$ cat src/rtl/uart_tx_arbiter.sv
// Round-robin arbiter sharing one uart_tx among NUM_REQ byte producers.
// Define UART_TX_ARB_LOCK_EN to add per-requester lock (multi-byte ownership).
module uart_tx_arbiter #(
  parameter int NUM_REQ = 4,
  parameter int PTR_W   = 2
) (
  input  logic                 clk,
  input  logic                 reset,
  input  logic [NUM_REQ-1:0]   req,
  input  logic [8*NUM_REQ-1:0] req_data,
`ifdef UART_TX_ARB_LOCK_EN
  input  logic [NUM_REQ-1:0]   lock,
`endif
  output logic [NUM_REQ-1:0]   ack,
  output logic [NUM_REQ-1:0]   grant,
  output logic                 busy,
  output logic [7:0]           tx_data,
  output logic                 tx_write_enable,
  input  logic                 tx_TC
);

  localparam logic [1:0] S_IDLE      = 2'd0;
  localparam logic [1:0] S_ISSUE     = 2'd1;
  localparam logic [1:0] S_WAIT_LOW  = 2'd2;
  localparam logic [1:0] S_WAIT_HIGH = 2'd3;

  logic [1:0]         state;
  logic [PTR_W-1:0]   ptr;
  logic [PTR_W-1:0]   owner;
  logic [NUM_REQ-1:0] req_eff;
  logic [PTR_W-1:0]   win;
  logic               found;
`ifdef UART_TX_ARB_LOCK_EN
  logic               locked;
`endif

  function automatic logic [PTR_W-1:0] next_idx(input logic [PTR_W-1:0] base, input int off);
    int s;
    s = int'(base) + off;
    if (s >= NUM_REQ) s = s - NUM_REQ;
    return PTR_W'(s);
  endfunction

  function automatic logic [NUM_REQ-1:0] onehot(input logic [PTR_W-1:0] idx);
    logic [NUM_REQ-1:0] r;
    r = '0;
    r[idx] = 1'b1;
    return r;
  endfunction

  // While a lock is held only the owner may compete.
  always_comb begin
    req_eff = req;
`ifdef UART_TX_ARB_LOCK_EN
    if (locked) req_eff = req & onehot(owner);
`endif
  end

  always_comb begin
    found = 1'b0;
    win   = '0;
    for (int k = 0; k < NUM_REQ; k++) begin
      if (!found && req_eff[next_idx(ptr, k)]) begin
        found = 1'b1;
        win   = next_idx(ptr, k);
      end
    end
  end

  always_ff @(posedge clk or negedge reset) begin
    if (!reset) begin
      state           <= S_IDLE;
      ptr             <= '0;
      owner           <= '0;
      ack             <= '0;
      grant           <= '0;
      busy            <= 1'b0;
      tx_data         <= '0;
      tx_write_enable <= 1'b0;
`ifdef UART_TX_ARB_LOCK_EN
      locked          <= 1'b0;
`endif
    end else begin
      ack             <= '0;
      tx_write_enable <= 1'b0;
      case (state)
        S_IDLE: begin
`ifdef UART_TX_ARB_LOCK_EN
          if (locked && !lock[owner]) begin
            locked <= 1'b0;
            grant  <= '0;
            ptr    <= next_idx(owner, 1);
          end else
`endif
          if (tx_TC && found) begin
            tx_data         <= req_data[8*int'(win) +: 8];
            grant           <= onehot(win);
            ack             <= onehot(win);
            owner           <= win;
            tx_write_enable <= 1'b1;
            busy            <= 1'b1;
            state           <= S_ISSUE;
          end
        end
        S_ISSUE: state <= S_WAIT_LOW;
        S_WAIT_LOW: begin
          if (!tx_TC) state <= S_WAIT_HIGH;
        end
        S_WAIT_HIGH: begin
          if (tx_TC) begin
            state <= S_IDLE;
            busy  <= 1'b0;
`ifdef UART_TX_ARB_LOCK_EN
            if (lock[owner]) begin
              locked <= 1'b1;
            end else begin
              grant <= '0;
              ptr   <= next_idx(owner, 1);
            end
`else
            grant <= '0;
            ptr   <= next_idx(owner, 1);
`endif
          end
        end
        default: state <= S_IDLE;
      endcase
    end
  end

endmodule
$ cat config.mk
export PLATFORM = ihp-sg13g2
export DESIGN_NAME = uart_tx_arbiter
export DESIGN_NICKNAME = d
export VERILOG_FILES = /design/src/rtl/uart_tx_arbiter.sv
export SDC_FILE = /design/constraint.sdc
export NUM_CORES = 1
export LEC_CHECK = 0
export BUFFER_PORTS_ARGS = -buffer_cell sg13g2_buf_2
export CAP_MARGIN = 20
export CORE_MARGIN = 30
export CORE_UTILIZATION = 50
export CTS_CLUSTER_DIAMETER = 50
export CTS_CLUSTER_SIZE = 7
export DETAILED_ROUTE_END_ITERATION = 12
export PLACE_DENSITY = 0.81
export SLEW_MARGIN = 40
export SYNTH_ARGS = -nofsm -noshare
export SYNTH_HDL_FRONTEND = slang
export SYNTH_SLANG_ARGS = --single-unit
$ cat constraint.sdc
create_clock -name clk -period 1.5 [get_ports clk]
set_clock_uncertainty 0.1 [all_clocks]
set_input_delay 0.3 -clock clk [delete_from_list [all_inputs] [get_ports clk]]
set_output_delay 0.3 -clock clk [all_outputs]
set_load 0.005 [all_outputs]
==> results of run 1 <==
[state kept, by name, indices dropped and copies added, names as in the netlist]
name	cells
ack	4
busy	1
grant	4
owner	2
ptr	2
state	2
tx_data	8
tx_write_enable	1
[per-stage QoR]
step	instance area, um^2	TNS [ns]	util (%)	cells	hold WS [ns]
after floorplan	2426	0	-	139	0.1744
after global placement	2939	0	62.50	202	0.1781
after detailed placement	2939	-0.08543	62.50	202	0.1939
after CTS	2985	0	63.46	207	0.1492
after global routing	2985	0	63.46	207	0.1490
final	2985	0	63.46	207	0.1590
[layer usage]
layer	vias up	global-route usage, %	wire length, um	part of all wire (%)
Metal4	0	0	78	1.4
Metal5	-	0	0	0
Metal1	601	-	-	-
Metal3	23	6.834	2444	44
Metal2	483	11.35	3093	55
[cell families (layout without fill, tap and decap cells)]
| logic type | after synthesis | after routing | share of synthesized area, % |
|---|---|---|---|
| flops | 24 | 24 | 48.47 |
| xor+xnor | 1 | 1 | 0.5984 |
| simple gates | 31 | 31 | 11.07 |
| buf+inv | 44 | 112 | 15.18 |
| compound gates | 21 | 21 | 10.70 |
| mux | 18 | 18 | 13.99 |
[path summary, 6_finish.rpt]
check | startpoint | to | slack [ns] | cells past startpoint
worst max-delay path | ptr[1] | tx_data[6] | 0.1 | 6
worst min-delay path | tx_TC | state[0] | 0.16 | 2
worst max register to register | ptr[1] | tx_data[6] | 0.1 | 6
worst min register to register | grant[0] | grant[0] | 0.21 | 2
max in group asynchronous | reset | tx_data[5] | 0.76 | 2
min in group asynchronous | reset | state[1] | 0.24 | 1
[cell usage in the layout, fill, tap and decap left out]
cell type / n
mux2_1: 11
nor2b_1: 2
inv_1: 31
nor2b_2: 1
nand2_1: 3
buf_1: 11
inv_2: 2
mux2_2: 7
nand3_1: 4
and2_1: 3
xor2_1: 1
inv_8: 3
a21o_1: 4
dfrbpq_1: 24
buf_4: 1
buf_8: 1
or2_1: 1
nand2b_1: 1
o21ai_1: 5
a221oi_1: 10
or4_1: 1
buf_2: 63
nor2_1: 13
a21oi_1: 2
and3_1: 2
[area by class of cell]
class / count / area [um^2] / share of cell area (%)
Clock buffer: 5 / 45.36 / 1.520
Timing Repair Buffer: 71 / 644.1 / 21.58
Multi-Input combinational cell: 71 / 881.8 / 29.54
Sequential cell: 24 / 1176 / 39.39
Inverter: 36 / 237.7 / 7.964
[critical path: cells and delay by family (launching register included)]
| kind | cells | cell delay (ns) |
|---|---|---|
| multiplexers | 2 | 0.35 |
| AO/OA/AOI/OAI | 2 | 0.32 |
| flip-flops | 1 | 0.21 |
| buffers and inverters | 2 | 0.27 |
[where the power goes]
part,internal [uW],switching [uW]
logic,400,314
clock network,66.6,115
registers,1200,87.3
==> results.py, run 1 <==
metrics = {
    "place": {
        "hpwl_mm": 4.820,
        "post-place-ws_ns": -0.02919,
        "gp_congestion": 0.5757,
        "portBuffers": 56,
    },
    "drt": {
        "drtIter0Drc": 51,
        "detail_route.vias_per_cell": 5.348,
        "firstDrtPassIters": 4,
        "drc": 0,
        "routed_wl_mm": 5.616,
        "vias": 1107,
        "drtAntennaViolNets": 0,
        "wl_per_cell_um": 27.13,
    },
    "floorplanning": {
        "start_util_pct": 51.58,
        "die-area_um2": 16810,
        "ioPinCount": 57,
        "core_um2": 4703,
        "die_y_um": 129.7,
        "taps": 0,
        "rows": 18,
        "die_w_um": 129.7,
    },
    "pwr": {
        "finalPower_uw": 2181,
        "p_per_area_nw_per_um2": 730.7,
        "leakagePower_uw": 0.1248,
        "max-vdd-ir-drop_v": 0.004698,
    },
    "sta": {
        "fmax_ghz": 0.7138,
        "drv_fanout": 0,
        "finalHoldViolCount": 0,
        "fin_crit_ns": 1.401,
        "max_slew_margin_pct": 91.25,
        "report.final.slew_viol_count": 0,
        "grt_setup_unrepaired": "false",
        "period_share_pct": 93.40,
        "worst_pin_slew_ns": 0.2195,
        "final.setup.worst_slack_ns": 0.09907,
        "setup-violations-final": 0,
    },
    "cts": {
        "clkLatencyLatePin_ns": 0.19,
        "cts.path.max_buffers": 2,
        "cts_tree": "done",
        "ctsResizeCount": 0,
        "cts_root_buffer": "buf_2",
        "path_clk_slew_ns": 0.06,
        "cts_max_level": 2,
        "cts_setup_buffers": 0,
        "cts_buffers": 5,
        "postCtsHoldBufs": 0,
        "cts.sink_count": 24,
    },
    "critical_path": {
        "crit_path_max_fanout": 8,
        "start_kind": "register",
        "required_ns": 1.44,
        "arrival_ns": 1.34,
        "endpoint_kind": "register",
        "crit_path_top_delay_cell": "dfrbpq_1",
        "path_common_cell": "a221oi_1",
        "crit_chain": "mux2_1 -> a221oi_1 -> buf_4 -> buf_8 -> mux2_2 -> a221oi_1",
        "max_stage_delay_ns": 0.21,
        "critical_path_class": "register to register",
    },
    "synth": {
        "synthCells": 139,
        "synth_seq_cells": 24,
        "synthTopCellsByArea": "dfrbpq_1 48%, mux2_1 8.2%, inv_1 7.0%",
        "syn_area_per_cell_um2": 17.45,
        "syn_area_um2": 2426,
        "synth.most_common_cell": "inv_1",
        "ys.flop_type": "dfrbpq_1",
        "synth_cell_type_count": 26,
        "yosysSeqAreaShare_pct": 48.47,
        "ys_warn_count": 1,
        "synth_top_area_share_pct": 48.47,
        "synth_commonest_cells": "31 x inv_1, 24 x dfrbpq_1, 13 x nor2_1, 11 x mux2_1, 10 x a221oi_1",
        "synth_top_area_cell": "dfrbpq_1",
        "synth_nets": 178,
    },
    "grt": {
        "grt.overflow.total": 0,
        "grt_first_pass_wirelength_mm": 8.244,
        "grtUsageTotal_pct": 4.416,
        "antenna_found_initial": 0,
        "grt_max_degree": 9,
        "grt_pass1_vias": 1182,
    },
    "finish": {
        "drive_gt1_share_pct": 37.68,
        "fill_cells": 252,
        "num-nets-final": 248,
        "insertedDiodeCount": 0,
        "area_growth_pct": 23.04,
    },
    "status": {
        "status": "completed",
    },
    "flow_run": {
        "drv_cap": 0,
    },
    "min_path": {
        "hold_path.class": "input port to register",
    },
}
Power figures use the tool's default switching activity.
==> run 2: changes to the inputs <==
--- a/config.mk
+++ b/config.mk
@@ -8,11 +8,12 @@
 export BUFFER_PORTS_ARGS = -buffer_cell sg13g2_buf_2
 export CAP_MARGIN = 20
 export CORE_MARGIN = 30
-export CORE_UTILIZATION = 50
+export CORE_UTILIZATION = 45
 export CTS_CLUSTER_DIAMETER = 50
 export CTS_CLUSTER_SIZE = 7
 export DETAILED_ROUTE_END_ITERATION = 12
-export PLACE_DENSITY = 0.81
+export PLACE_DENSITY = 0.77
+export SETUP_SLACK_MARGIN = 0.15
 export SLEW_MARGIN = 40
 export SYNTH_ARGS = -nofsm -noshare
 export SYNTH_HDL_FRONTEND = slang
==> constraint.sdc (replaced) <==
create_clock -name clk -period 1.2 [get_ports clk]
set_clock_uncertainty 0.1 [all_clocks]
set_input_delay 0.24 -clock clk [delete_from_list [all_inputs] [get_ports clk]]
set_output_delay 0.24 -clock clk [all_outputs]
set_load 0.005 [all_outputs]
==> run 2 against run 1 <==
The run now ends with negative setup slack unresolved. Cell area increased by 14%. Worst setup slack worse by 0.22 ns. Worst hold slack worse by 0.065 ns. Register-to-register slack worse by 0.22 ns. First-iteration DRC count fell by 27%. Sequential share of layout area fell by 4.8 points. Via count is 4.2% higher. Clock-buffer cell count unchanged. Clock power rose by 73%. Sequential power increased by 25%. Critical path type unchanged.
==> results.py, run 2 (synthesis results as in run 1) <==
metrics = {
    "sta": {
        "max_slew_margin_pct": 90.46,
        "drv_fanout": 0,
        "setup-violations-final": 8,
        "hold_slack_ns": 0.09413,
        "final.setup.tns_ns": -0.8056,
        "period_share_pct": 110.1,
        "fmax_ghz": 0.7570,
        "final.setup.worst_slack_ns": -0.1210,
        "report.final.slew_viol_count": 0,
        "fin_crit_ns": 1.321,
        "finalHoldViolCount": 0,
        "worst_pin_slew_ns": 0.2392,
        "grt_setup_unrepaired": "true",
    },
    "drt": {
        "vias": 1153,
        "wl_per_cell_um": 24.53,
        "routed_wl_mm": 5.642,
        "wl_metal3_mm": 2.717,
        "drtIter0Drc": 37,
        "drc": 0,
        "detail_route.vias_per_cell": 5.013,
        "drtAntennaViolNets": 0,
        "metal2Wirelength_mm": 2.880,
        "metal4WireLength_um": 44,
        "firstDrtPassIters": 4,
    },
    "floorplanning": {
        "die-area_um2": 17800,
        "start_util_pct": 46.30,
        "rows": 19,
        "ioPinCount": 57,
        "die_w_um": 133.4,
        "core_um2": 5240,
        "taps": 0,
        "die_y_um": 133.4,
    },
    "min_path": {
        "min_to": "state[0]",
        "whs_path_depth": 2,
        "hold_path.startpoint": "tx_TC",
        "hold_path.class": "input port to register",
    },
    "pwr": {
        "leakagePower_uw": 0.1424,
        "max-vdd-ir-drop_v": 0.006111,
        "p_per_area_nw_per_um2": 911.7,
    },
    "finish": {
        "largest_register_ff_count": 8,
        "layout_commonest_cell": "buf_2",
        "final_area_um2": 3402,
        "num-nets-final": 271,
        "area_growth_pct": 40.24,
        "insertedDiodeCount": 0,
        "fill_cells": 270,
        "drive_gt1_share_pct": 41.74,
        "reg_top3": "tx_data x8, ack x4, grant x4",
        "top_register": "tx_data",
        "mostFrequentLayoutCells": "59 x buf_2, 31 x inv_1, 23 x dfrbpq_1, 23 x buf_1",
    },
    "cts": {
        "cts.sink_count": 24,
        "postCtsHoldBufs": 0,
        "cts_root_buffer": "buf_4",
        "clkLatencyLatePin_ns": 0.19,
        "cts_tree": "done",
        "cts.path.max_buffers": 2,
        "cts_max_level": 2,
        "cts_buffers": 5,
        "path_clk_slew_ns": 0.04,
    },
    "grt": {
        "grt_max_degree": 9,
        "busiest_layer": "Metal2",
        "grt_util_metal4_pct": 0,
        "use_metal2_pct": 9.206,
        "grtUsageTotal_pct": 4.141,
        "grt_first_pass_wirelength_mm": 7.891,
        "grt_pass1_vias": 1154,
        "antenna_found_initial": 0,
        "use_metal3_pct": 7.491,
        "grt.overflow.total": 0,
    },
    "critical_path": {
        "endpoint_kind": "register",
        "ff2ff_setup_slack_ns": -0.12,
        "required_ns": 1.15,
        "crit_path_max_fanout": 7,
        "r2r-start": "ptr[1]",
        "reg2reg_depth": 6,
        "regToRegEndpoint": "tx_data[2]",
        "start_kind": "register",
        "arrival_ns": 1.27,
        "critical_path_class": "register to register",
        "startpoint": "ptr[1]",
    },
    "place": {
        "placed_area_um2": 3119,
        "gp_congestion": 0.5856,
        "portBuffers": 56,
        "hpwl_mm": 4.677,
    },
    "status": {
        "status": "complete, but fails checks",
        "failed_checks": "negative setup slack",
    },
    "flow_run": {
        "drv_cap": 0,
    },
}
## run 2: area by class of cell
cell class | count | area (um^2) | area share, %
flip-flops and latches | 24 | 1178 | 34.61
repair buffers | 94 | 1011 | 29.71
multi-input cells | 71 | 903.6 | 26.56
inverters | 36 | 237.7 | 6.987
clock buffers | 5 | 72.58 | 2.133
## run 2: worst max path at each step
stage	depth (start not counted)	slack, ns	to
4_1_cts	6	-0.11	tx_data[6]
3_3_place_gp	7	-0.17	tx_data[5]
6_report	6	-0.12	tx_data[2]
2_1_floorplan	6	-0.04	tx_data[3]
3_5_place_dp	7	-0.20	tx_data[5]
5_1_grt	6	-0.22	tx_data[3]
## run 2: repair_timing
item	CTS	global route
endpoints found under the setup margin	18	19
gates cloned	0	0
setup buffers	1	5
gates resized for setup	4	17
pin swaps	4	6
## run 2: metal layers
layer   vias up  part of all wire (%)
Metal5        -                     0
Metal3       11                    48
Metal2      490                    51
Metal1      652                     -
Metal4        0                  0.78
## run 2: where the power goes
group / switching, uW / internal [uW]
combinational: 448 / 735
clock: 160 / 153
sequential: 98.2 / 1510
total: 706 / 2400
## run 2: stage by stage
| stage | cells | power [uW] | worst slack (ns) | utilization [%] |
|---|---|---|---|---|
| 3_5_place_dp | 219 | 2609 | -0.2025 | 59.52 |
| 2_1_floorplan | 139 | 2220 | -0.03936 | - |
| 3_3_place_gp | 219 | 2587 | -0.1721 | 59.52 |
| 4_1_cts | 225 | 2962 | -0.1099 | 61.50 |
| 6_report | 230 | 3102 | -0.1210 | 64.92 |
| 5_1_grt | 230 | 3273 | -0.2186 | 64.92 |
## run 2: worst max-delay path: stages (launching register included)
cell and delay, ns:
dfrbpq_2 0.20, mux2_1 0.16, a221oi_1 0.15, buf_4 0.17, buf_1 0.09, mux2_2 0.17, a221oi_1 0.14
==> run 3: changes to the inputs <==
--- a/config.mk
+++ b/config.mk
@@ -5,14 +5,16 @@
 export SDC_FILE = /design/constraint.sdc
 export NUM_CORES = 1
 export LEC_CHECK = 0
+export ABC_AREA = 1
 export BUFFER_PORTS_ARGS = -buffer_cell sg13g2_buf_2
 export CAP_MARGIN = 20
 export CORE_MARGIN = 30
-export CORE_UTILIZATION = 45
+export CORE_UTILIZATION = 47
 export CTS_CLUSTER_DIAMETER = 50
 export CTS_CLUSTER_SIZE = 7
 export DETAILED_ROUTE_END_ITERATION = 12
-export PLACE_DENSITY = 0.77
+export GPL_TIMING_DRIVEN = 0
+export PLACE_DENSITY = 0.78
 export SETUP_SLACK_MARGIN = 0.15
 export SLEW_MARGIN = 40
 export SYNTH_ARGS = -nofsm -noshare
==> run 3 against run 2 <==
The flow still finishes with violations (negative setup slack). Core utilization rose by 6.3 points. Register-to-register slack got worse by 0.44 ns. Non-clock buffer count rose by 10. Largest power group is now combinational cells. Highest routed layer is now Metal5.
==> results.py, run 3 <==
metrics = {
    "status": {
        "status": "complete, but fails checks",
        "failed_checks": "negative setup slack",
    },
    "finish": {
        "area_growth_pct": 47.02,
        "num-nets-final": 343,
        "top_register": "tx_data",
        "final_area_um2": 4159,
        "insertedDiodeCount": 0,
        "drive_gt1_share_pct": 45.90,
        "largest_register_ff_count": 8,
        "mostFrequentLayoutCells": "65 x buf_2, 36 x nand2_1, 26 x nand3_1",
        "layout_commonest_cell": "buf_2",
        "reg_top3": "tx_data x8, ack x4, grant x4",
    },
    "drt": {
        "drc": 0,
        "firstDrtPassIters": 4,
        "detail_route.vias_per_cell": 5.774,
        "drtAntennaViolNets": 0,
        "wl_per_cell_um": 28.50,
        "routed_wl_mm": 8.694,
        "vias": 1761,
        "drtIter0Drc": 91,
    },
    "flow_run": {
        "drv_cap": 0,
    },
    "critical_path": {
        "start_kind": "register",
        "critical_path_class": "register to register",
        "required_ns": 1.18,
        "arrival_ns": 1.75,
        "endpoint_kind": "register",
        "crit_path_max_fanout": 8,
    },
    "synth": {
        "ys_warn_count": 1,
        "yosys.area_share.simple_pct": 40.86,
        "synth_commonest_cells": "48 x nand2_1, 26 x nand3_1, 24 x dfrbpq_1, 21 x nor2_1, 14 x inv_1",
        "synth_seq_cells": 24,
        "syn_area_um2": 2829,
        "ys.flop_type": "dfrbpq_1",
        "synth_top_area_cell": "dfrbpq_1",
        "synth_cell_type_count": 22,
        "synth.most_common_cell": "nand2_1",
        "synthMuxAreaShare_pct": 0,
        "syn_area_per_cell_um2": 14.14,
        "synth_comb_area_leader": "simple AND/OR/NAND/NOR gates",
        "synth_compound_area_share_pct": 6.735,
        "synthTopCellsByArea": "dfrbpq_1 42%, nand2_1 12%, nand3_1 8.3%",
        "synth_nets": 239,
        "synth_top_area_share_pct": 41.57,
        "yosysSeqAreaShare_pct": 41.57,
        "synth_xor_area_share_pct": 1.539,
        "synthCells": 200,
    },
    "sta": {
        "max_slew_margin_pct": 90.88,
        "worst_pin_slew_ns": 0.2288,
        "final.setup.worst_slack_ns": -0.5610,
        "fmax_ghz": 0.5678,
        "report.final.slew_viol_count": 0,
        "grt_setup_unrepaired": "true",
        "finalHoldViolCount": 0,
        "drv_fanout": 0,
        "hold_slack_ns": 0.1022,
        "fin_crit_ns": 1.761,
        "setup-violations-final": 21,
        "period_share_pct": 146.8,
    },
    "cts": {
        "path_clk_slew_ns": 0.05,
        "cts.sink_count": 24,
        "clkLatencyLatePin_ns": 0.19,
        "cts_root_buffer": "buf_4",
        "cts_max_level": 2,
        "cts_tree": "done",
        "postCtsHoldBufs": 0,
        "cts_buffers": 5,
        "cts.path.max_buffers": 2,
    },
    "pwr": {
        "clkPwrFrac_pct": 6.3,
        "p_per_area_nw_per_um2": 1378,
        "p_switching_uw": 2039,
        "max-vdd-ir-drop_v": 0.01796,
        "sw_frac_of_total_pct": 35.58,
        "p_seq_share_pct": 28.5,
        "intPower_uw": 3693,
        "p_comb_share_pct": 65.2,
        "leakagePower_uw": 0.1436,
    },
    "place": {
        "gp_congestion": 0.5364,
        "placed_area_um2": 3451,
        "portBuffers": 56,
        "hpwl_mm": 5.766,
    },
    "floorplanning": {
        "die_w_um": 137.6,
        "taps": 0,
        "ioPinCount": 57,
        "start_util_pct": 48.42,
        "die-area_um2": 18930,
        "rows": 20,
        "core_um2": 5842,
        "die_y_um": 137.6,
    },
    "min_path": {
        "hold_path.class": "input port to register",
    },
    "grt": {
        "grt_first_pass_wirelength_mm": 12.08,
        "grt.overflow.total": 0,
        "antenna_found_initial": 0,
        "grt_pass1_vias": 1719,
        "grtUsageTotal_pct": 5.698,
        "grt_max_degree": 9,
    },
}
==> run 3: changes by cell type in the layout (fill, tap and decap cells not counted), sizes merged, moves of 3 or more <==
cell    delta
nand2     +52
nand3     +22
inv       -21
mux2      -18
nor2      +18
buf       +13
a221oi    -10
nor2b      +9
a21oi      +5
nor3       +4
and2       -3
==> run 3: cells by family (layout without fill, tap and decap cells) <==
| family | Yosys count | in the layout |
|---|---|---|
| XOR/XNOR | 3 | 3 |
| flip-flops | 24 | 24 |
| AND/OR/NAND/NOR | 132 | 132 |
| AO/OA/AOI/OAI | 19 | 19 |
| buffers and inverters | 22 | 127 |
==> run 3: power groups by stage <==
stage	sequential [uW]	clock, uW	combinational, uW
finish	1630	364	3740
global route	1650	393	3970
CTS	1630	364	3360
detailed placement	1640	0	2380
global placement	1630	0	2260
floorplan	1620	0	1720
==> run 3: what timing repair did <==
item | CTS | global route
setup buffers | 24 | 6
pin swaps | 16 | 17
setup endpoints to repair | 29 | 21
gates resized for setup | 49 | 14
==> run 3: worst paths after layout <==
check | from | slack, ns | depth (start not counted) | endpoint
setup / recovery | ptr[0] | -0.56 | 17 | tx_data[7]
hold / removal | tx_TC | 0.10 | 2 | state[0]
setup reg to reg | ptr[0] | -0.56 | 17 | tx_data[7]
hold reg to reg | grant[2] | 0.21 | 1 | grant[2]
max in group asynchronous | reset | 0.19 | 4 | ack[2]
min in group asynchronous | reset | 0.13 | 1 | tx_write_enable
==> run 3: area by class of cell <==
type                            count  area [um^2]
Fill cell                         272         1684
Multi-Input combinational cell    154         1461
Sequential cell                    24         1178
Timing Repair Buffer               97         1130
Buffer                              7        199.6
Inverter                           15        96.16
Clock buffer                        8        94.35
==> run 3: critical path: stages, from the launching register on <==
cell,delay [ns]
dfrbpq_2,0.23
buf_16,0.09
buf_16,0.07
xnor2_1,0.14
nand2_1,0.08
nand2_2,0.09
nor2_2,0.08
nor2_2,0.06
inv_2,0.03
nand2_2,0.07
buf_8,0.09
buf_16,0.07
buf_16,0.07
buf_8,0.07
nand3_1,0.03
nand3_1,0.10
nor2b_1,0.11
nor2_1,0.06
==> run 3: per-stage QoR <==
stage	worst slack (ns)	util (%)	power (uW)	cells	setup TNS, ns
2_1_floorplan	-0.1363	-	3336	200	-1.232
3_3_place_gp	-0.2745	57.70	3887	256	-3.814
3_5_place_dp	-0.9075	59.07	4018	267	-13.52
4_1_cts	-0.4066	69.50	5350	299	-6.240
5_1_grt	-0.6480	71.18	6004	305	-10.06
6_report	-0.5610	71.18	5732	305	-8.460
==> run 3: routing by layer <==
layer | wire (um) | GRT usage [%] | up-vias
Metal5 | 7 | 0 | -
Metal4 | 463 | 0 | 2
Metal3 | 3474 | 8.247 | 68
Metal2 | 4748 | 15.37 | 821
Metal1 | - | - | 870
